**src/rtl/stopwatch_ctrl.sv**
```systemverilog
// ---------------------------------------------------------------------------
// stopwatch_ctrl
//   BCD stopwatch / countdown timer controller (MM:SS.CC).
//   Owns the run/pause/lap/expire state machine, the centisecond prescaler
//   (TICK_DIV ms ticks per centisecond) and the BCD time datapath.
//
// Optional feature macro: STOPWATCH_LAP_EN
//   defined   : LAP state, lap latch and lap_active are present.
//   undefined : btn_lap ignored, lap_active tied 0, display always live.
//
// Ports
//   clk        in   system clock
//   rst        in   asynchronous active-high reset
//   ms_tick    in   1-cycle pulse every 1 ms
//   btn_ss     in   start/stop pulse
//   btn_clr    in   clear pulse
//   btn_lap    in   lap / resume-display pulse
//   mode       in   0 = count up, 1 = count down (sampled only in IDLE)
//   disp_min   out  BCD minutes shown
//   disp_sec   out  BCD seconds shown
//   disp_cs    out  BCD centiseconds shown
//   running    out  high in RUN and LAP
//   lap_active out  high in LAP
//   expired    out  1-cycle pulse when the countdown reaches 00:00.00
//   overflow   out  1-cycle pulse on up-count wrap 59:59.99 -> 00:00.00
// ---------------------------------------------------------------------------
module stopwatch_ctrl #(
    parameter int         TICK_DIV   = 10,
    parameter logic [7:0] PRESET_MIN = 8'h01,
    parameter logic [7:0] PRESET_SEC = 8'h00
) (
    input  logic       clk,
    input  logic       rst,
    input  logic       ms_tick,
    input  logic       btn_ss,
    input  logic       btn_clr,
    input  logic       btn_lap,
    input  logic       mode,
    output logic [7:0] disp_min,
    output logic [7:0] disp_sec,
    output logic [7:0] disp_cs,
    output logic       running,
    output logic       lap_active,
    output logic       expired,
    output logic       overflow
);

    typedef enum logic [2:0] {
        ST_IDLE  = 3'd0,
        ST_RUN   = 3'd1,
        ST_PAUSE = 3'd2,
        ST_LAP   = 3'd3,
        ST_DONE  = 3'd4
    } state_t;

    localparam logic [7:0] TICK_LAST = 8'(TICK_DIV - 1);

    // Two-digit BCD increment; bit 8 is the carry out of the field.
    function automatic logic [8:0] bcd2_inc(input logic [7:0] v, input logic [3:0] tens_max);
        logic [8:0] r;
        if (v[3:0] != 4'd9) begin
            r = {1'b0, v[7:4], v[3:0] + 4'd1};
        end else if (v[7:4] != tens_max) begin
            r = {1'b0, v[7:4] + 4'd1, 4'd0};
        end else begin
            r = {1'b1, 8'h00};
        end
        return r;
    endfunction

    // Two-digit BCD decrement; bit 8 is the borrow out of the field.
    function automatic logic [8:0] bcd2_dec(input logic [7:0] v, input logic [3:0] tens_max);
        logic [8:0] r;
        if (v[3:0] != 4'd0) begin
            r = {1'b0, v[7:4], v[3:0] - 4'd1};
        end else if (v[7:4] != 4'd0) begin
            r = {1'b0, v[7:4] - 4'd1, 4'd9};
        end else begin
            r = {1'b1, tens_max, 4'd9};
        end
        return r;
    endfunction

    // {min,sec,cs} + 1 centisecond; bit 24 flags the 59:59.99 wrap.
    function automatic logic [24:0] cnt_up(input logic [23:0] c);
        logic [8:0]  cs_v;
        logic [8:0]  sec_v;
        logic [8:0]  min_v;
        logic [23:0] r;
        cs_v     = bcd2_inc(c[7:0], 4'd9);
        sec_v    = bcd2_inc(c[15:8], 4'd5);
        min_v    = bcd2_inc(c[23:16], 4'd5);
        r[7:0]   = cs_v[7:0];
        r[15:8]  = cs_v[8] ? sec_v[7:0] : c[15:8];
        r[23:16] = (cs_v[8] && sec_v[8]) ? min_v[7:0] : c[23:16];
        return {cs_v[8] & sec_v[8] & min_v[8], r};
    endfunction

    // {min,sec,cs} - 1 centisecond, saturating at zero; bit 24 flags expiry.
    function automatic logic [24:0] cnt_down(input logic [23:0] c);
        logic [8:0]  cs_v;
        logic [8:0]  sec_v;
        logic [8:0]  min_v;
        logic [23:0] r;
        logic        was_zero;
        was_zero = (c == 24'h000000);
        cs_v     = bcd2_dec(c[7:0], 4'd9);
        sec_v    = bcd2_dec(c[15:8], 4'd5);
        min_v    = bcd2_dec(c[23:16], 4'd5);
        r[7:0]   = cs_v[7:0];
        r[15:8]  = cs_v[8] ? sec_v[7:0] : c[15:8];
        r[23:16] = (cs_v[8] && sec_v[8]) ? min_v[7:0] : c[23:16];
        return {was_zero | (r == 24'h000000), was_zero ? 24'h000000 : r};
    endfunction

    // Counter value loaded on clear / mode change.
    function automatic logic [23:0] preset_val(input logic m);
        return m ? {PRESET_MIN, PRESET_SEC, 8'h00} : 24'h000000;
    endfunction

    state_t      state_r;
    state_t      state_n;
    logic        mode_q_r;
    logic        mode_q_n;
    logic [7:0]  presc_r;
    logic [7:0]  presc_n;
    logic [23:0] cnt_r;
    logic [23:0] cnt_n;
    logic [24:0] up_s;
    logic [24:0] dn_s;
    logic [23:0] cnt_step_s;
    logic        step_s;
    logic        expire_s;
    logic        ovf_s;
    logic [23:0] disp_n;
    logic [23:0] disp_r;
    logic        running_r;
    logic        expired_r;
    logic        overflow_r;
`ifdef STOPWATCH_LAP_EN
    logic [23:0] lap_r;
    logic [23:0] lap_n;
    logic        lap_active_r;
`endif

    // Next-state, prescaler and BCD datapath; the step is resolved before buttons.
    always_comb begin
        state_n    = state_r;
        mode_q_n   = mode_q_r;
        presc_n    = presc_r;
        cnt_n      = cnt_r;
        step_s     = 1'b0;
        expire_s   = 1'b0;
        ovf_s      = 1'b0;
        cnt_step_s = cnt_r;
        up_s       = cnt_up(cnt_r);
        dn_s       = cnt_down(cnt_r);
`ifdef STOPWATCH_LAP_EN
        lap_n      = lap_r;
`endif

        if (state_r == ST_IDLE) begin
            mode_q_n = mode;
        end else begin
            mode_q_n = mode_q_r;
        end

        if (((state_r == ST_RUN) || (state_r == ST_LAP)) && ms_tick) begin
            if (presc_r == TICK_LAST) begin
                presc_n = 8'd0;
                step_s  = 1'b1;
            end else begin
                presc_n = presc_r + 8'd1;
                step_s  = 1'b0;
            end
        end else begin
            presc_n = presc_r;
            step_s  = 1'b0;
        end

        if (mode_q_r) begin
            cnt_step_s = dn_s[23:0];
            expire_s   = step_s & dn_s[24];
        end else begin
            cnt_step_s = up_s[23:0];
            ovf_s      = step_s & up_s[24];
        end

        // IDLE and stepping are exclusive, so the mode re-preset never races a step.
        if ((state_r == ST_IDLE) && (mode != mode_q_r)) begin
            cnt_n = preset_val(mode);
        end else if (step_s) begin
            cnt_n = cnt_step_s;
        end else begin
            cnt_n = cnt_r;
        end

        if (btn_clr) begin
            state_n  = ST_IDLE;
            presc_n  = 8'd0;
            cnt_n    = preset_val(mode_q_n);
            expire_s = 1'b0;
            ovf_s    = 1'b0;
`ifdef STOPWATCH_LAP_EN
            lap_n    = 24'h000000;
`endif
        end else if (expire_s) begin
            state_n = ST_DONE;
        end else begin
            case (state_r)
                ST_IDLE: begin
                    if (btn_ss && !(mode_q_r && (cnt_r == 24'h000000))) begin
                        state_n = ST_RUN;
                    end else begin
                        state_n = ST_IDLE;
                    end
                end
                ST_RUN: begin
                    if (btn_ss) begin
                        state_n = ST_PAUSE;
`ifdef STOPWATCH_LAP_EN
                    end else if (btn_lap) begin
                        state_n = ST_LAP;
                        lap_n   = cnt_n;
`endif
                    end else begin
                        state_n = ST_RUN;
                    end
                end
                ST_PAUSE: begin
                    if (btn_ss) begin
                        state_n = ST_RUN;
                    end else begin
                        state_n = ST_PAUSE;
                    end
                end
                ST_LAP: begin
                    if (btn_ss) begin
                        state_n = ST_PAUSE;
`ifdef STOPWATCH_LAP_EN
                    end else if (btn_lap) begin
                        state_n = ST_RUN;
`endif
                    end else begin
                        state_n = ST_LAP;
                    end
                end
                ST_DONE: begin
                    state_n = ST_DONE;
                end
                default: begin
                    state_n = ST_IDLE;
                end
            endcase
        end

`ifdef STOPWATCH_LAP_EN
        if (state_n == ST_LAP) begin
            disp_n = lap_n;
        end else begin
            disp_n = cnt_n;
        end
`else
        disp_n = cnt_n;
`endif
    end

    // Control state, sampled mode, prescaler and live counter.
    always_ff @(posedge clk or posedge rst) begin
        if (rst) begin
            state_r  <= ST_IDLE;
            mode_q_r <= 1'b0;
            presc_r  <= 8'd0;
            cnt_r    <= 24'h000000;
        end else begin
            state_r  <= state_n;
            mode_q_r <= mode_q_n;
            presc_r  <= presc_n;
            cnt_r    <= cnt_n;
        end
    end

    // Registered outputs, loaded from the post-update values so every output
    // reflects the same cycle's step and transition.
    always_ff @(posedge clk or posedge rst) begin
        if (rst) begin
            disp_r     <= 24'h000000;
            running_r  <= 1'b0;
            expired_r  <= 1'b0;
            overflow_r <= 1'b0;
        end else begin
            disp_r     <= disp_n;
            running_r  <= (state_n == ST_RUN) || (state_n == ST_LAP);
            expired_r  <= expire_s;
            overflow_r <= ovf_s;
        end
    end

`ifdef STOPWATCH_LAP_EN
    // Lap latch and lap indicator.
    always_ff @(posedge clk or posedge rst) begin
        if (rst) begin
            lap_r        <= 24'h000000;
            lap_active_r <= 1'b0;
        end else begin
            lap_r        <= lap_n;
            lap_active_r <= (state_n == ST_LAP);
        end
    end

    assign lap_active = lap_active_r;
`else
    assign lap_active = 1'b0;
`endif

    assign disp_min = disp_r[23:16];
    assign disp_sec = disp_r[15:8];
    assign disp_cs  = disp_r[7:0];
    assign running  = running_r;
    assign expired  = expired_r;
    assign overflow = overflow_r;

endmodule

```
**config.mk**
```make
export PLATFORM = ihp-sg13g2
export DESIGN_NAME = stopwatch_ctrl
export DESIGN_NICKNAME = d
export VERILOG_FILES = /design/src/rtl/stopwatch_ctrl.sv
export SDC_FILE = /design/constraint.sdc
export NUM_CORES = 1
export LEC_CHECK = 0
export ABC_AREA = 1
export BUFFER_PORTS_ARGS = -buffer_cell sg13g2_buf_4
export CAP_MARGIN = 5
export CORE_ASPECT_RATIO = 1.4
export CORE_MARGIN = 25
export CORE_UTILIZATION = 55
export DETAILED_ROUTE_END_ITERATION = 16
export PLACE_DENSITY = 0.77
export SETUP_SLACK_MARGIN = 0.4
export SLEW_MARGIN = 40
export SYNTH_ARGS = -nofsm -noshare
export SYNTH_HDL_FRONTEND = slang
export SYNTH_SLANG_ARGS = --single-unit
```
**constraint.sdc**
```tcl
create_clock -name clk -period 3.39 [get_ports clk]
set_input_delay 0.1695 -clock clk [delete_from_list [all_inputs] [get_ports clk]]
set_output_delay 0.1695 -clock clk [all_outputs]
set_load 0.05 [all_outputs]
```
**ihp-sg13g2_excerpts/config.mk**
```make
# Some lines of ihp-sg13g2/config.mk
# The design's config.mk overrides what is set with ?=.
export DONT_USE_CELLS += \
sg13g2_lgcp_1 \
sg13g2_sighold \
sg13g2_slgcp_1 \
sg13g2_dfrbp_2
export IO_PLACER_V ?= Metal2
export IO_PLACER_H ?= Metal3
export MIN_ROUTING_LAYER    ?= Metal2
export MAX_ROUTING_LAYER    ?= Metal5
```
**ihp-sg13g2_excerpts/tech.lef**
```lef
# Some lines of ihp-sg13g2/lef/sg13g2_tech.lef
LAYER Metal1
  TYPE ROUTING ;
  DIRECTION HORIZONTAL ;
  PITCH 0.42 ;
  WIDTH 0.16 ;
END Metal1
LAYER Metal2
  TYPE ROUTING ;
  DIRECTION VERTICAL ;
  PITCH 0.48 ;
  WIDTH 0.20 ;
END Metal2
LAYER Metal3
  TYPE ROUTING ;
  DIRECTION HORIZONTAL ;
  PITCH 0.42 ;
  WIDTH 0.20 ;
END Metal3
LAYER Metal4
  TYPE ROUTING ;
  DIRECTION VERTICAL ;
  PITCH 0.48 ;
  WIDTH 0.20 ;
END Metal4
LAYER Metal5
  TYPE ROUTING ;
  DIRECTION HORIZONTAL ;
  PITCH 0.42 ;
  WIDTH 0.20 ;
END Metal5
# Some lines of ihp-sg13g2/lef/sg13g2_stdcell.lef
SITE CoreSite
  CLASS CORE ;
  SIZE 0.48 BY 3.78 ;
END CoreSite
```
**ihp-sg13g2_excerpts/setRC.tcl**
```tcl
# Some lines of ihp-sg13g2/setRC.tcl
# Resistance in kohm and capacitance in pF, per um of wire. Final timing uses extracted values instead.
set_layer_rc -layer Metal2 -resistance 2.53519E-03 -capacitance 1.69121E-04
set_layer_rc -layer Metal3 -resistance 1.54329E-03 -capacitance 1.82832E-04
set_layer_rc -layer Metal4 -resistance 6.31424E-04 -capacitance 1.66454E-04
set_layer_rc -layer Metal5 -resistance 6.84051E-04 -capacitance 8.57431E-05
set_wire_rc -signal -resistance 2.07259E-03 -capacitance 1.73072E-04
set_wire_rc -clock -resistance 2.48603E-03 -capacitance 1.44812E-04
```
**ihp-sg13g2_excerpts/cells.lib**
```liberty
/* Parts of the Liberty data used for synthesis and timing (excerpt, values as in the source). It
   holds, for a selection of cell families, the type with the most total area after synthesis (run
   1). It also covers part of the worst setup path after synthesis (run 1). Delay tables are given
   for some arcs of that path, cut to the rows and columns near its slews and loads. The other
   tables are samples, cut to their first index points. Everything else is left out. */
/* ihp-sg13g2/lib/sg13g2_stdcell_typ_1p20V_25C.lib */
library (sg13g2_stdcell_typ_1p20V_25C) {
  delay_model : table_lookup;
  capacitive_load_unit (1,pf);
  leakage_power_unit : "1pW";
  time_unit : "1ns";
  voltage_unit : "1V";
  input_threshold_pct_fall : 50;
  input_threshold_pct_rise : 50;
  nom_temperature : 25;
  nom_voltage : 1.2;
  output_threshold_pct_fall : 50;
  output_threshold_pct_rise : 50;
  slew_lower_threshold_pct_fall : 20;
  slew_lower_threshold_pct_rise : 20;
  slew_upper_threshold_pct_fall : 80;
  slew_upper_threshold_pct_rise : 80;
  operating_conditions (sg13g2_stdcell_typ_1p20V_25C) {
    process : 1;
    temperature : 25;
    voltage : 1.2;
  }
  power_lut_template (POWER_7x7ds1) {
    variable_1 : input_transition_time;
    variable_2 : total_output_net_capacitance;
  }
  lu_table_template (TIMING_DELAY_7x7ds1) {
    variable_1 : input_net_transition;
    variable_2 : total_output_net_capacitance;
  }
  power_lut_template (passive_POWER_7x1ds1) {
    variable_1 : input_transition_time;
  }
  cell (sg13g2_buf_4) {
    area : 14.5152;
    pin (X) {
      direction : "output";
      function : "A";
      max_capacitance : 1.2;
      timing () {
        related_pin : "A";
        timing_sense : positive_unate;
        timing_type : combinational;
        cell_fall (TIMING_DELAY_7x7ds1) {
          index_1 ("0.0186, 0.0966");
          index_2 ("0.001, 0.0936, 0.156");
          values ( \
            "0.0624446, 0.126646, 0.162059", \
            "0.0998451, 0.165055, 0.200625" \
          );
        }
      }
    }
    pin (A) {
      direction : "input";
      capacitance : 0.00370215;
      rise_capacitance : 0.0038592;
      fall_capacitance : 0.00354511;
    }
  }
  cell (sg13g2_dfrbpq_1) {
    area : 48.9888;
    cell_leakage_power : 510.516;
    pin (Q) {
      direction : "output";
      function : "IQ";
      max_capacitance : 0.3;
      timing () {
        related_pin : "CLK";
        timing_sense : non_unate;
        timing_type : rising_edge;
        cell_fall (TIMING_DELAY_7x7ds1) {
          index_1 ("0.0186, 0.0966, 0.174");
          index_2 ("0.039, 0.0648");
          values ( \
            "0.243731, 0.300859", \
            "0.281603, 0.338701", \
            "0.306819, 0.363899" \
          );
        }
      }
    }
    pin (CLK) {
      direction : "input";
      capacitance : 0.00276968;
      rise_capacitance : 0.00296935;
      fall_capacitance : 0.00253673;
      internal_power () {
        rise_power (passive_POWER_7x1ds1) {
          index_1 ("0.0186, 0.0966");
          values ( \
            "0.0110468, 0.0106605" \
          );
        }
      }
    }
    pin (D) {
      direction : "input";
      capacitance : 0.00141962;
      rise_capacitance : 0.00140953;
      fall_capacitance : 0.00142972;
    }
    pin (RESET_B) {
      direction : "input";
      capacitance : 0.00508666;
      rise_capacitance : 0.00509659;
      fall_capacitance : 0.00507838;
    }
    ff (IQ,IQN) {
      clear : "RESET_B'";
      clocked_on : "CLK";
      next_state : "D";
    }
  }
  cell (sg13g2_nand2_1) {
    area : 7.2576;
    cell_leakage_power : 81.2456;
    pin (Y) {
      direction : "output";
      function : "!(A*B)";
      max_capacitance : 0.3;
      internal_power () {
        related_pin : "B";
        rise_power (POWER_7x7ds1) {
          index_1 ("0.0186, 0.0966");
          index_2 ("0.001, 0.0234");
          values ( \
            "0.00191815, 0.00206323", \
            "0.00176814, 0.00192937" \
          );
        }
      }
    }
    pin (A) {
      direction : "input";
      capacitance : 0.00288593;
      rise_capacitance : 0.00292764;
      fall_capacitance : 0.00284422;
    }
    pin (B) {
      direction : "input";
      capacitance : 0.00297812;
      rise_capacitance : 0.00309603;
      fall_capacitance : 0.0028602;
    }
  }
  cell (sg13g2_nand2_2) {
    area : 10.8864;
    pin (Y) {
      direction : "output";
      function : "!(A*B)";
      max_capacitance : 0.6;
      timing () {
        related_pin : "A";
        timing_sense : negative_unate;
        timing_type : combinational;
        cell_fall (TIMING_DELAY_7x7ds1) {
          index_1 ("0.0186, 0.0966, 0.174");
          index_2 ("0.001, 0.0468");
          values ( \
            "0.027759, 0.128487", \
            "0.0486642, 0.169885", \
            "0.0604594, 0.205843" \
          );
        }
      }
    }
    pin (A) {
      direction : "input";
      capacitance : 0.00559162;
      rise_capacitance : 0.00568422;
      fall_capacitance : 0.00549903;
    }
    pin (B) {
      direction : "input";
      capacitance : 0.00571313;
      rise_capacitance : 0.00595231;
      fall_capacitance : 0.00547395;
    }
  }
  cell (sg13g2_nor2_1) {
    area : 7.2576;
    cell_leakage_power : 82.9235;
    pin (Y) {
      direction : "output";
      function : "!(A+B)";
      max_capacitance : 0.3;
    }
    pin (A) {
      direction : "input";
      capacitance : 0.00304068;
      rise_capacitance : 0.00301218;
      fall_capacitance : 0.00306918;
    }
    pin (B) {
      direction : "input";
      capacitance : 0.00291906;
      rise_capacitance : 0.00299277;
      fall_capacitance : 0.00284534;
    }
  }
  cell (sg13g2_nor2b_2) {
    area : 12.7008;
    pin (Y) {
      direction : "output";
      function : "!(A+!B_N)";
      max_capacitance : 0.6;
      timing () {
        related_pin : "A";
        timing_sense : negative_unate;
        timing_type : combinational;
        cell_rise (TIMING_DELAY_7x7ds1) {
          index_1 ("0.0966, 0.174, 0.3294");
          index_2 ("0.001, 0.0468, 0.078");
          values ( \
            "0.0513053, 0.202243, 0.292557", \
            "0.0617032, 0.235822, 0.327424", \
            "0.0761514, 0.293664, 0.394833" \
          );
        }
      }
    }
    pin (A) {
      direction : "input";
      capacitance : 0.00567165;
      rise_capacitance : 0.00582798;
      fall_capacitance : 0.00551533;
    }
    pin (B_N) {
      direction : "input";
      capacitance : 0.00268047;
      rise_capacitance : 0.00272502;
      fall_capacitance : 0.00263592;
    }
  }
}
```
# After elaboration in Yosys (flattened, before gate mapping)
# Index checks and enable logic that the tools add are counted.
# Widths: inputs -> output; s select.
# totals
reg_bits,39
inputBits,7
out_inout_bits,28
elab_cells,114
# classes
n_addsub,13
eq_ne,17
muxes,40
bitwise,5
reduce_logical,27
# ops
cell,count
$mux 24,5
$mux 9,10
$mux 8,9
$logic_not 24->1,2
$mux 17,2
$reduce_bool 4->1,8
$add 4x1->4 const B,6
$sub 4x1->4 const B,6
$ne 4x3->1 const B,5
$ne 4x4->1 const B,4
$pmux 3 s5,1
$eq 3x2->1 const B,3
$mux 1,9
$add 8x1->8 const B,1
$eq 8x4->1 const B,1
$eq 3x1->1 const B,2
$logic_and 1x1->1,6
$mux 3,2
$reduce_and 2->1,3
$reduce_and 3->1,2
$and 1x1->1,4
$mux 2,2
$eq 3x3->1 const B,1
$logic_not 3->1,1
other kinds (6),7

# Depth between registers and ports, before layout
# Gate-level depths: netlist (run 1).
# logic_depth
ltp_word,13
ltp_mapped,17
ltp_nobuf,16

# Worst setup path before layout (run 1)
# OpenSTA, ideal clock, no wires.
# synth_timing
path_type,flip-flop to flip-flop
start,reg disp_r[6] (netlist name)
end,reg disp_r[20]
setup_ns,0.120
t_arrival_ns,1.732
required_ns,3.270
slack_ns,1.539
path_stages_with_launch,18
path_buffers,1
synth_period_minus_slack_ns,1.851
cell_sequence,dfrbpq_1 > inv_1 > nand2_1 > nor3_2 > nand3_1 > nor2b_2 > nand2_2 > nor2_2 > nand2_2 > nor2_2 > nand3_1 > buf_4 > nand2_2 > inv_2 > nand2_1 > o21ai_1 > nand2_1 > nand2_1
# synth_lines
item,line,text
end signal: assignment,292,disp_r <= disp_n;
end: declaration,136,logic [23:0] disp_r;

# The excerpt's cells in the synthesized netlist (run 1)
# synth_cell_usage
lib_cell,count,total_area_um2
dfrbpq_1,38,1861.6
nand2_1,77,558.8
nor2_1,49,355.6
nand2_2,5,54.4
buf_4,1,14.5
nor2b_2,1,12.7
types not in the excerpt (21),228,2011.7
total,399,4869.4

# Worst setup path after synthesis (run 1), arc by arc
# OpenSTA, ideal clock, no wires.
# synth_launch
path_type,flip-flop to flip-flop
launch_clock_arrival_ns,0.0000
# synth_path_arcs
lib_cell,arc,edge_in_out,input_slew_ns,fanout,output_load_pF,cell_delay_ns,t_out_ns
dfrbpq_1,CLK to Q,rise to fall,0.0000,4,0.0587,0.2784,0.2784
inv_1,A to Y,fall to rise,0.1840,6,0.0192,0.1430,0.4214
nand2_1,B to Y,rise to fall,0.1143,2,0.0086,0.1001,0.5215
nor3_2,B to Y,fall to rise,0.0714,5,0.0169,0.1534,0.6749
nand3_1,A to Y,rise to fall,0.1471,5,0.0194,0.2116,0.8865
nor2b_2,A to Y,fall to rise,0.1922,4,0.0166,0.1245,1.0110
nand2_2,A to Y,rise to fall,0.1106,3,0.0111,0.0786,1.0896
nor2_2,B to Y,fall to rise,0.0610,2,0.0086,0.0679,1.1575
nand2_2,A to Y,rise to fall,0.0602,2,0.0083,0.0567,1.2142
nor2_2,B to Y,fall to rise,0.0474,4,0.0139,0.0808,1.2950
nand3_1,A to Y,rise to fall,0.0786,1,0.0036,0.0800,1.3750
buf_4,A to X,fall to fall,0.0641,9,0.0279,0.1031,1.4781
nand2_2,A to Y,fall to rise,0.0373,7,0.0269,0.0657,1.5438
inv_2,A to Y,rise to fall,0.0688,2,0.0057,0.0356,1.5794
nand2_1,A to Y,fall to rise,0.0237,1,0.0033,0.0308,1.6103
o21ai_1,B1 to Y,rise to fall,0.0305,1,0.0028,0.0417,1.6520
nand2_1,A to Y,fall to rise,0.0703,1,0.0029,0.0434,1.6954
nand2_1,A to Y,rise to fall,0.0330,1,0.0014,0.0362,1.7316
# synth_capture
t_arrival_ns,1.7316
required_ns,3.2701
slack_ns,1.5385

==> flow_summary.ini, run 1 <==
[pwr]
p_int_w = 0.0009417
combPwrFrac_pct = 33.8
ir_drop_v = 0.004866
p_clk_share_pct = 14.2
p_leak_nw = 219.7
power_density_nw_per_um2 = 259.0
seqPwrFrac_pct = 52.0
p_sw_share_pct = 33.66
p_sw_w = 0.0004779

[clock_network]
ctsHoldBuffers = 0
insertion_delay_ns = 0.23
cts_tree = done
cts_resized = 0
root_buffer = buf_4
clk_pin_slew_worst_paths_ns = 0.04
htree_levels = 3
cts.sinks = 38
cts_setup_buffers = 0
cts_inserted_buffers = 9
clk_path_buf_depth = 2

[synth]
yosys.area.top_type = dfrbpq_1
synth_comb_area_leader = simple AND/OR/NAND/NOR gates
synth-xor-area-share_pct = 4.173
synth_common_cells = nand2_1 (77), inv_1 (57), nor2_1 (49)
syn_inst = 399
ys_types = 27
avgSynthCellArea_um2 = 12.21
synth_mux_area_share_pct = 0
ys_seq_elements = 38
synthFlopType = dfrbpq_1
syn_area_um2 = 4870
synth_most_common_cell = nand2_1
synth_top_area_share_pct = 38.23
ys_top_cells_by_area = dfrbpq_1 (38%), nand2_1 (11%), nor2_1 (7.3%)
synth-compound-area-share_pct = 13.11
yosys.area_share.simple_pct = 36.44
synth-seq-area-share_pct = 38.23
yosys_warnings = 1
syn_nets = 406

[floorplan]
die_area_um2 = 20900
die-width_um = 129.5
n_tap_cell = 0
core_um2 = 8629
rows = 29
ioPinCount = 35
die_h_um = 161.3
start_util_pct = 56.43

[routing]
drc = 0
drt_iter0_drc = 317
dr.pass1.iters = 7
dr_wl_metal3_um = 3907
wl_um = 9723
wire_per_inst_um = 21.80
viasPerCell = 6.365
drt-metal2-wl_um = 5368
wl_metal4_um = 446
final_antenna_net_count = 0
vias = 2839

[hold_path]
min_to = presc_r[4]
holdPathStages = 2
hp-start = btn_clr
hold_class = in2reg

[critical_path]
end_kind = flip-flop
ff2ff_setup_slack_ns = 1.16
critPathLaunchType = flip-flop
crit_type = reg2reg
r2r_start = disp_r[1]
required_ns = 3.50
reg2regPathDepth = 14
startpoint = disp_r[1]
r2r_end = state_r[0]
worstPathMaxFanout = 8
critical_path_arrival_ns = 2.34

[finish]
antenna_cells = 0
seq_area_um2 = 1862
nets = 453
drive_gt1_share_pct = 12.11
n_fill_cell = 484
multi_input_area_um2 = 2616
area_growth_pct = 12.56

[placed_design]
io_buffers = 32
dpl.hpwl_um = 7845
pre_cts_slack_ns = 1.189
gp_congestion = 0.4769

[status]
status = finished clean

[grt]
grt_pass1_wl_um = 15840
grt_pass1_vias = 2608
gr-total-overflow = 0
antenna_found_initial = 0
grt_max_degree = 9
grt_usage_pct = 6.639

[run]
drv_cap = 0

[timing]
setup_ws_ns = 1.159
layout_worst_path_cycle_share_pct = 65.82
setup_violations = 0
hold_viol_final = 0
final_max_slew_viol_count = 0
fmax_ghz = 0.4482
post-route-min-period_ns = 2.231
worst_pin_slew_ns = 0.3840
drv_fanout = 0
setup_tns_ns = 0
relSlewSlack_pct = 84.68
fin_skew_ns = 0.008215
rsz0062_at_grt = false
==> per-layer routing <==
metal / vias to the layer above / GRT usage (%) / share of wire, %
Metal2: 1297 / 18.11 / 55
Metal5: - / 0 / 0
Metal3: 106 / 9.305 / 40
Metal1: 1436 / - / -
Metal4: 0 / 0 / 4.6
==> stage by stage <==
stage	power [W]	utilization [%]	hold WS, ns	std cells	instance area, um^2
floorplan	0.001076	-	0.2727	399	4870
global placement	0.001215	61.88	0.2832	435	5340
detailed placement	0.001222	61.88	0.2910	435	5340
CTS	0.001425	63.52	0.09646	446	5481
global route	0.001497	63.52	0.08357	446	5481
finish	0.001420	63.52	0.1082	446	5481
==> worst max-delay path by stage <==
stage,slack [ns],depth (start not counted),end
2_1_floorplan,1.54,17,disp_r[20]
3_3_place_gp,1.22,14,state_r[0]
3_5_place_dp,1.19,14,state_r[0]
4_1_cts,1.18,14,state_r[0]
5_1_grt,0.92,14,state_r[0]
6_report,1.16,14,state_r[0]
==> flip-flops by register name, summed over array words and instances, names as in the netlist <==
signal,flops
presc_r,8
disp_r,24
mode_q_r,1
state_r,3
overflow,1
expired,1
==> final cells by class <==
cell class                      instances  area share [%]
Tie cell                                1          0.1324
Timing Repair Buffer                   41           9.666
Inverter                               59           5.925
Clock inverter                          2          0.1986
Clock buffer                            9           2.383
Multi-Input combinational cell        296           47.73
Sequential cell                        38           33.96
==> placed cells by master, fill, tap and decap left out, types with 9 or more instances in the layout <==
master    count
nand2_1      77
inv_1        59
nor2_1       49
buf_4        41
dfrbpq_1     38
o21ai_1      35
nand3_1      30
a21oi_1      21
nor3_1       13
xnor2_1      12
a22oi_1      12
nor2b_1       9
buf_1         9
==> worst max-delay path, stage by stage, from the launching register on <==
cell and delay, ns:
dfrbpq_1 0.22, nor2_2 0.13, nand2_2 0.12, nor3_2 0.23, nand3_1 0.30, nor2b_2 0.16
nand2_2 0.09, nor2_2 0.08, nand2_2 0.08, nor2_2 0.10, nand3_1 0.15, buf_1 0.19
nor2b_1 0.11, nor2b_1 0.10, nor3_1 0.06
==> logic make-up (layout without fill, tap and decap cells) <==
logic type	Yosys count	in the layout
and+or+nand+nor	214	214
AOI/OAI and AO/OA	68	68
buffers and inverters	64	111
DFF	38	38
xor gates and xnor gates	14	14
other	1	1
==> power by group through the flow <==
| stage | clock network [W] | registers [W] | logic (W) |
|---|---|---|---|
| final | 0.000201 | 0.000738 | 0.000480 |
| after global routing | 0.000226 | 0.000747 | 0.000524 |
| after CTS | 0.000208 | 0.000738 | 0.000478 |
| after detailed placement | 0 | 0.000746 | 0.000476 |
| after global placement | 0 | 0.000744 | 0.000471 |
| after floorplan | 0 | 0.000816 | 0.000260 |
No activity file was read; power rests on OpenSTA's default activity.
==> run 2: changes to the inputs <==
CORE_UTILIZATION = 53   (was 55)
PLACE_DENSITY = 0.78   (was 0.77)
clock period = 1.8 ns   (was 3.39 ns; I/O delays follow)
==> flow_summary.ini, run 2 (same netlist as run 1, synthesis figures left out) <==
[timing]
drv_fanout = 0
relSlewSlack_pct = 86.60
fin_skew_ns = 0.01354
post-route-min-period_ns = 1.676
worst_pin_slew_ns = 0.3360
fmax_ghz = 0.5968
final_max_slew_viol_count = 0
setup_violations = 0
hold_viol_final = 0
rsz0062_at_grt = true
layout_worst_path_cycle_share_pct = 93.09

[clock_network]
cts.sinks = 38
htree_levels = 3
clk_path_buf_depth = 2
cts_tree = done
clk_pin_slew_worst_paths_ns = 0.04
root_buffer = buf_4
cts_inserted_buffers = 9
ctsHoldBuffers = 0
insertion_delay_ns = 0.23

[routing]
wire_per_inst_um = 21.45
vias = 3199
viasPerCell = 6.013
drt_iter0_drc = 272
dr.pass1.iters = 4
drc = 0
final_antenna_net_count = 0
wl_um = 11410

[hold_path]
hold_class = in2reg
holdPathStages = 2

[grt]
grt_usage_pct = 7.147
gr-total-overflow = 0
grt_pass1_wl_um = 17840
grt_max_degree = 9
metal4_usage_pct = 0.4118
busiest_layer = Metal2
gr-usage-metal2_pct = 19.92
antenna_found_initial = 0
grt_pass1_vias = 2927
grt_use_metal3_pct = 9.632

[run]
drv_cap = 0

[pwr]
combPwrFrac_pct = 38.1
p_int_w = 0.001932
power_density_nw_per_um2 = 461.8
p_sw_w = 0.001006
ir_drop_v = 0.006016
p_clk_share_pct = 14.5
seqPwrFrac_pct = 47.3
p_leak_nw = 188.6
p_sw_share_pct = 34.24

[placed_design]
gp_congestion = 0.4798
numPlacedInstances = 449
io_buffers = 32
dpl.hpwl_um = 8049

[finish]
drive_gt1_share_pct = 23.31
final_cells = 532
final_common_cell = buf_1
fin_util_pct = 72.39
n_fill_cell = 436
nets = 534
largest_reg_flops = 24
largest_register = disp_r
final_cell_mix = buf_1 (76), nand2_1 (61), inv_1 (50)
antenna_cells = 0
area_growth_pct = 30.63
reg_top3 = disp_r x24, presc_r x8, state_r x3

[floorplan]
die_area_um2 = 21410
ioPinCount = 35
rows = 29
core_um2 = 8787
start_util_pct = 55.42
die-width_um = 131.0
die_h_um = 163.4
n_tap_cell = 0

[critical_path]
required_ns = 1.90
end_kind = flip-flop
critical_path_arrival_ns = 1.78
critPathLaunchType = flip-flop
worstPathMaxFanout = 5
crit_type = reg2reg
reg2regPathDepth = 15

[status]
status = finished clean
## run 2: per-layer routing
layer	share of wire, %	routed length (um)	vias to the layer above
Metal5	0	0	-
Metal4	8.3	945	0
Metal3	39	4406	182
Metal2	53	6057	1423
Metal1	-	-	1594
## run 2: power groups by stage
stage               Sequential [W]  Combinational [W]  Clock [W]
global placement           0.00140           0.000911          0
finish                     0.00139            0.00112   0.000427
global route               0.00140            0.00122   0.000474
detailed placement         0.00140           0.000921          0
CTS                        0.00139            0.00101   0.000432
floorplan                  0.00154           0.000492          0
## run 2: final cells by class
cell class	count	area [um^2]	area share, %
multi-input combinational	296	2758	43.35
clock inverter	2	10.89	0.1711
inverter	59	348.4	5.476
timing repair buffer	122	1192	18.74
clock buffer	14	166.9	2.624
tie	1	7.258	0.1141
sequential	38	1878	29.52
## run 2: critical path, cell delays in order (launching register included)
cell and delay [ns]:
dfrbpq_2 0.20, nor2_2 0.08, nand2_2 0.08, nor3_2 0.12
nand3_1 0.17, nor2b_2 0.10, nand2_2 0.08, nor2_2 0.09
nand2_2 0.07, nor2_2 0.07, nand3_1 0.12, nand2_2 0.10
buf_2 0.11, o21ai_1 0.07, nand2_1 0.05, o21ai_1 0.06
## run 2: repair_timing
action | 4_1_cts | 5_1_grt
resized for setup | 35 | 23
endpoints found under the setup margin | 24 | 26
setup buffers | 36 | 31
pin swaps | 8 | 25
## run 2: path summary, 6_finish.rpt
check,startpoint,slack (ns),end
worst max-delay path,disp_r[0],0.12,disp_r[7]
worst min-delay path,btn_clr,0.04,presc_r[4]
worst max register to register,disp_r[0],0.12,disp_r[7]
worst min register to register,presc_r[3],0.30,presc_r[3]
max in group asynchronous,rst,1.13,disp_r[22]
min in group asynchronous,rst,0.19,presc_r[0]
## run 2: per-stage QoR
step           cell area (um^2)  power (W)  hold WS (ns)  setup slack, ns  setup TNS, ns
3_3_place_gp               5470   0.002313        0.2692           0.1018              0
6_report                   6361   0.002938       0.03922           0.1244              0
3_5_place_dp               5470   0.002326        0.2674          0.05505              0
2_1_floorplan              4897   0.002031        0.2194          0.02525              0
4_1_cts                    6029   0.002835       0.03375           0.2568              0
5_1_grt                    6361   0.003099       0.02447         -0.02426       -0.03784
==> run 3: changes to the inputs <==
ABC_AREA = unset   (was 1)
CORE_UTILIZATION = 55   (was 53)
==> flow_summary.ini, run 3 <==
[status]
status = finished clean

[timing]
final_max_slew_viol_count = 0
rsz0062_at_grt = true
hold_viol_final = 0
setup_violations = 0
fin_skew_ns = 0.009114
setup_tns_ns = 0
layout_worst_path_cycle_share_pct = 78.71
post-route-min-period_ns = 1.417
worst_pin_slew_ns = 0.2579
fmax_ghz = 0.7058
relSlewSlack_pct = 89.72
drv_fanout = 0

[floorplan]
n_tap_cell = 0
rows = 32
core_um2 = 10630
die_h_um = 173.8
ioPinCount = 35
start_util_pct = 56.64
die-width_um = 138.4
die_area_um2 = 24050

[clock_network]
clk_path_buf_depth = 2
cts.sinks = 38
cts_inserted_buffers = 9
clk_pin_slew_worst_paths_ns = 0.04
cts_tree = done
ctsHoldBuffers = 0
htree_levels = 3
root_buffer = buf_4
insertion_delay_ns = 0.23

[synth]
ys_types = 37
syn_area_um2 = 6018
synthFlopType = dfrbpq_1
yosys.area.top_type = dfrbpq_1
syn_nets = 450
synth-seq-area-share_pct = 30.93
yosys_warnings = 1
syn_inst = 443
synth_common_cells = o21ai_1 (55), nor2_1 (42), dfrbpq_1 (38)
ys_seq_elements = 38
ys_top_cells_by_area = dfrbpq_1 (31%), o21ai_1 (8.3%), nor2_1 (5.1%)
synth_top_area_share_pct = 30.93
synth_most_common_cell = o21ai_1
avgSynthCellArea_um2 = 13.59

[finish]
fin_util_pct = 66.68
largest_reg_flops = 24
drive_gt1_share_pct = 21.51
final_cell_mix = buf_1 (94), o21ai_1 (55), buf_4 (45)
nets = 560
area_growth_pct = 17.73
antenna_cells = 0
n_fill_cell = 565
largest_register = disp_r
final_common_cell = buf_1
reg_top3 = disp_r x24, presc_r x8, state_r x3

[pwr]
power_density_nw_per_um2 = 422.7
seqPwrFrac_pct = 43.0
total_power_w = 0.002995
p_clk_share_pct = 14.3
combPwrFrac_pct = 42.7
p_sw_share_pct = 34.35
p_int_w = 0.001966
p_leak_nw = 260.4
ir_drop_v = 0.004964
p_sw_w = 0.001029

[routing]
wl_um = 13770
drt_iter0_drc = 315
drc = 0
final_antenna_net_count = 0
dr.pass1.iters = 4
vias = 3816
viasPerCell = 6.839
wire_per_inst_um = 24.68

[hold_path]
hold_class = in2reg

[run]
drv_cap = 0

[critical_path]
crit_type = reg2reg
worstPathMaxFanout = 6
required_ns = 1.91
end_kind = flip-flop
slowest_stage = nor4_2
critPathLaunchType = flip-flop
critPathMaxStageDelay_ns = 0.24
cp_cell_sequence = nor4_2 > buf_2 > nand4_1 > buf_4 > or2_1 > mux2_1 > a22oi_1 > o21ai_1
critical_path_arrival_ns = 1.53

[grt]
grt_usage_pct = 7.487
grt_pass1_vias = 3179
antenna_found_initial = 0
grt_max_degree = 9
gr-total-overflow = 0
grt_pass1_wl_um = 20720

[placed_design]
io_buffers = 32
gp_congestion = 0.4913
dpl.hpwl_um = 9986
-- run 3: cell types whose count changed after synthesis, sizes merged, moves of 12 or more --
cell	before	now
a21oi	21	35
and2	2	16
buf	5	44
nand2	82	36
o21ai	35	55
nor4	7	21
inv	59	15
nand3	30	18
-- run 3: repair_timing --
item                                    4_1_cts  5_1_grt
hold endpoints to repair                      0        0
setup buffers                                15       51
resized for setup                             9       29
pin swaps                                     9       25
endpoints found under the setup margin       23       29
-- run 3: final cells by class --
class	count	area [um^2]	share of cell area, %
clock buffer	14	166.9	2.356
clock inverter	2	10.89	0.1536
inverter	15	83.46	1.178
multi-input combinational	345	3565	50.32
sequential	38	1891	26.68
tie	1	7.258	0.1024
timing repair buffer	143	1361	19.21
-- run 3: power groups by stage --
| stage | Combinational, W | Clock, W | Sequential (W) |
|---|---|---|---|
| after CTS | 0.00107 | 0.000442 | 0.00129 |
| after global placement | 0.000991 | 0 | 0.00130 |
| after floorplan | 0.000790 | 0 | 0.00137 |
| final | 0.00128 | 0.000429 | 0.00129 |
| after detailed placement | 0.00101 | 0 | 0.00130 |
| after global routing | 0.00138 | 0.000484 | 0.00129 |
-- run 3: worst paths after layout --
path	cells past startpoint	slack [ns]	end	from
min in group asynchronous	3	0.29	presc_r[1]	rst
hold / removal	3	0.07	state_r[1]	btn_ss
setup / recovery	8	0.38	disp_r[17]	disp_r[11]
hold reg to reg	1	0.33	disp_r[8]	disp_r[8]
setup reg to reg	8	0.38	disp_r[17]	disp_r[11]
max in group asynchronous	4	1.17	disp_r[14]	rst
-- run 3: cells by family after synthesis --
logic type                count (synthesis)  synth area share (%)
xor gates and xnor gates                 12                 2.894
and+or+nand+nor                         220                 35.06
DFF                                      38                 30.93
AOI/OAI and AO/OA                       110                 18.02
buffers and inverters                    59                 12.06
muxes                                     3                0.9045
other                                     1                0.1206
-- run 3: worst max-delay path, delay by kind of cell, from the launching register on --
| kind | cells | cell delay [ns] |
|---|---|---|
| DFF | 1 | 0.21 |
| buffers and inverters | 2 | 0.29 |
| and+or+nand+nor | 3 | 0.47 |
| AOI/OAI and AO/OA | 2 | 0.19 |
| muxes | 1 | 0.14 |
-- run 3: routing by layer --
| metal | wire [um] | global-route usage [%] |
|---|---|---|
| Metal2 | 7381 | 21.91 |
| Metal3 | 4933 | 9.228 |
| Metal4 | 1414 | 0.3170 |
| Metal5 | 42 | 0 |
-- run 3: per-stage QoR --
| stage | instances | area (um^2) | hold slack, ns | setup slack [ns] |
|---|---|---|---|---|
| 2_1_floorplan | 443 | 6035 | 0.2148 | 0.4132 |
| 3_3_place_gp | 476 | 6189 | 0.3026 | 0.3023 |
| 3_5_place_dp | 476 | 6189 | 0.3098 | 0.2629 |
| 4_1_cts | 507 | 6543 | 0.05264 | 0.4019 |
| 5_1_grt | 558 | 7085 | 0.05749 | 0.3129 |
| 6_report | 558 | 7085 | 0.07097 | 0.3832 |
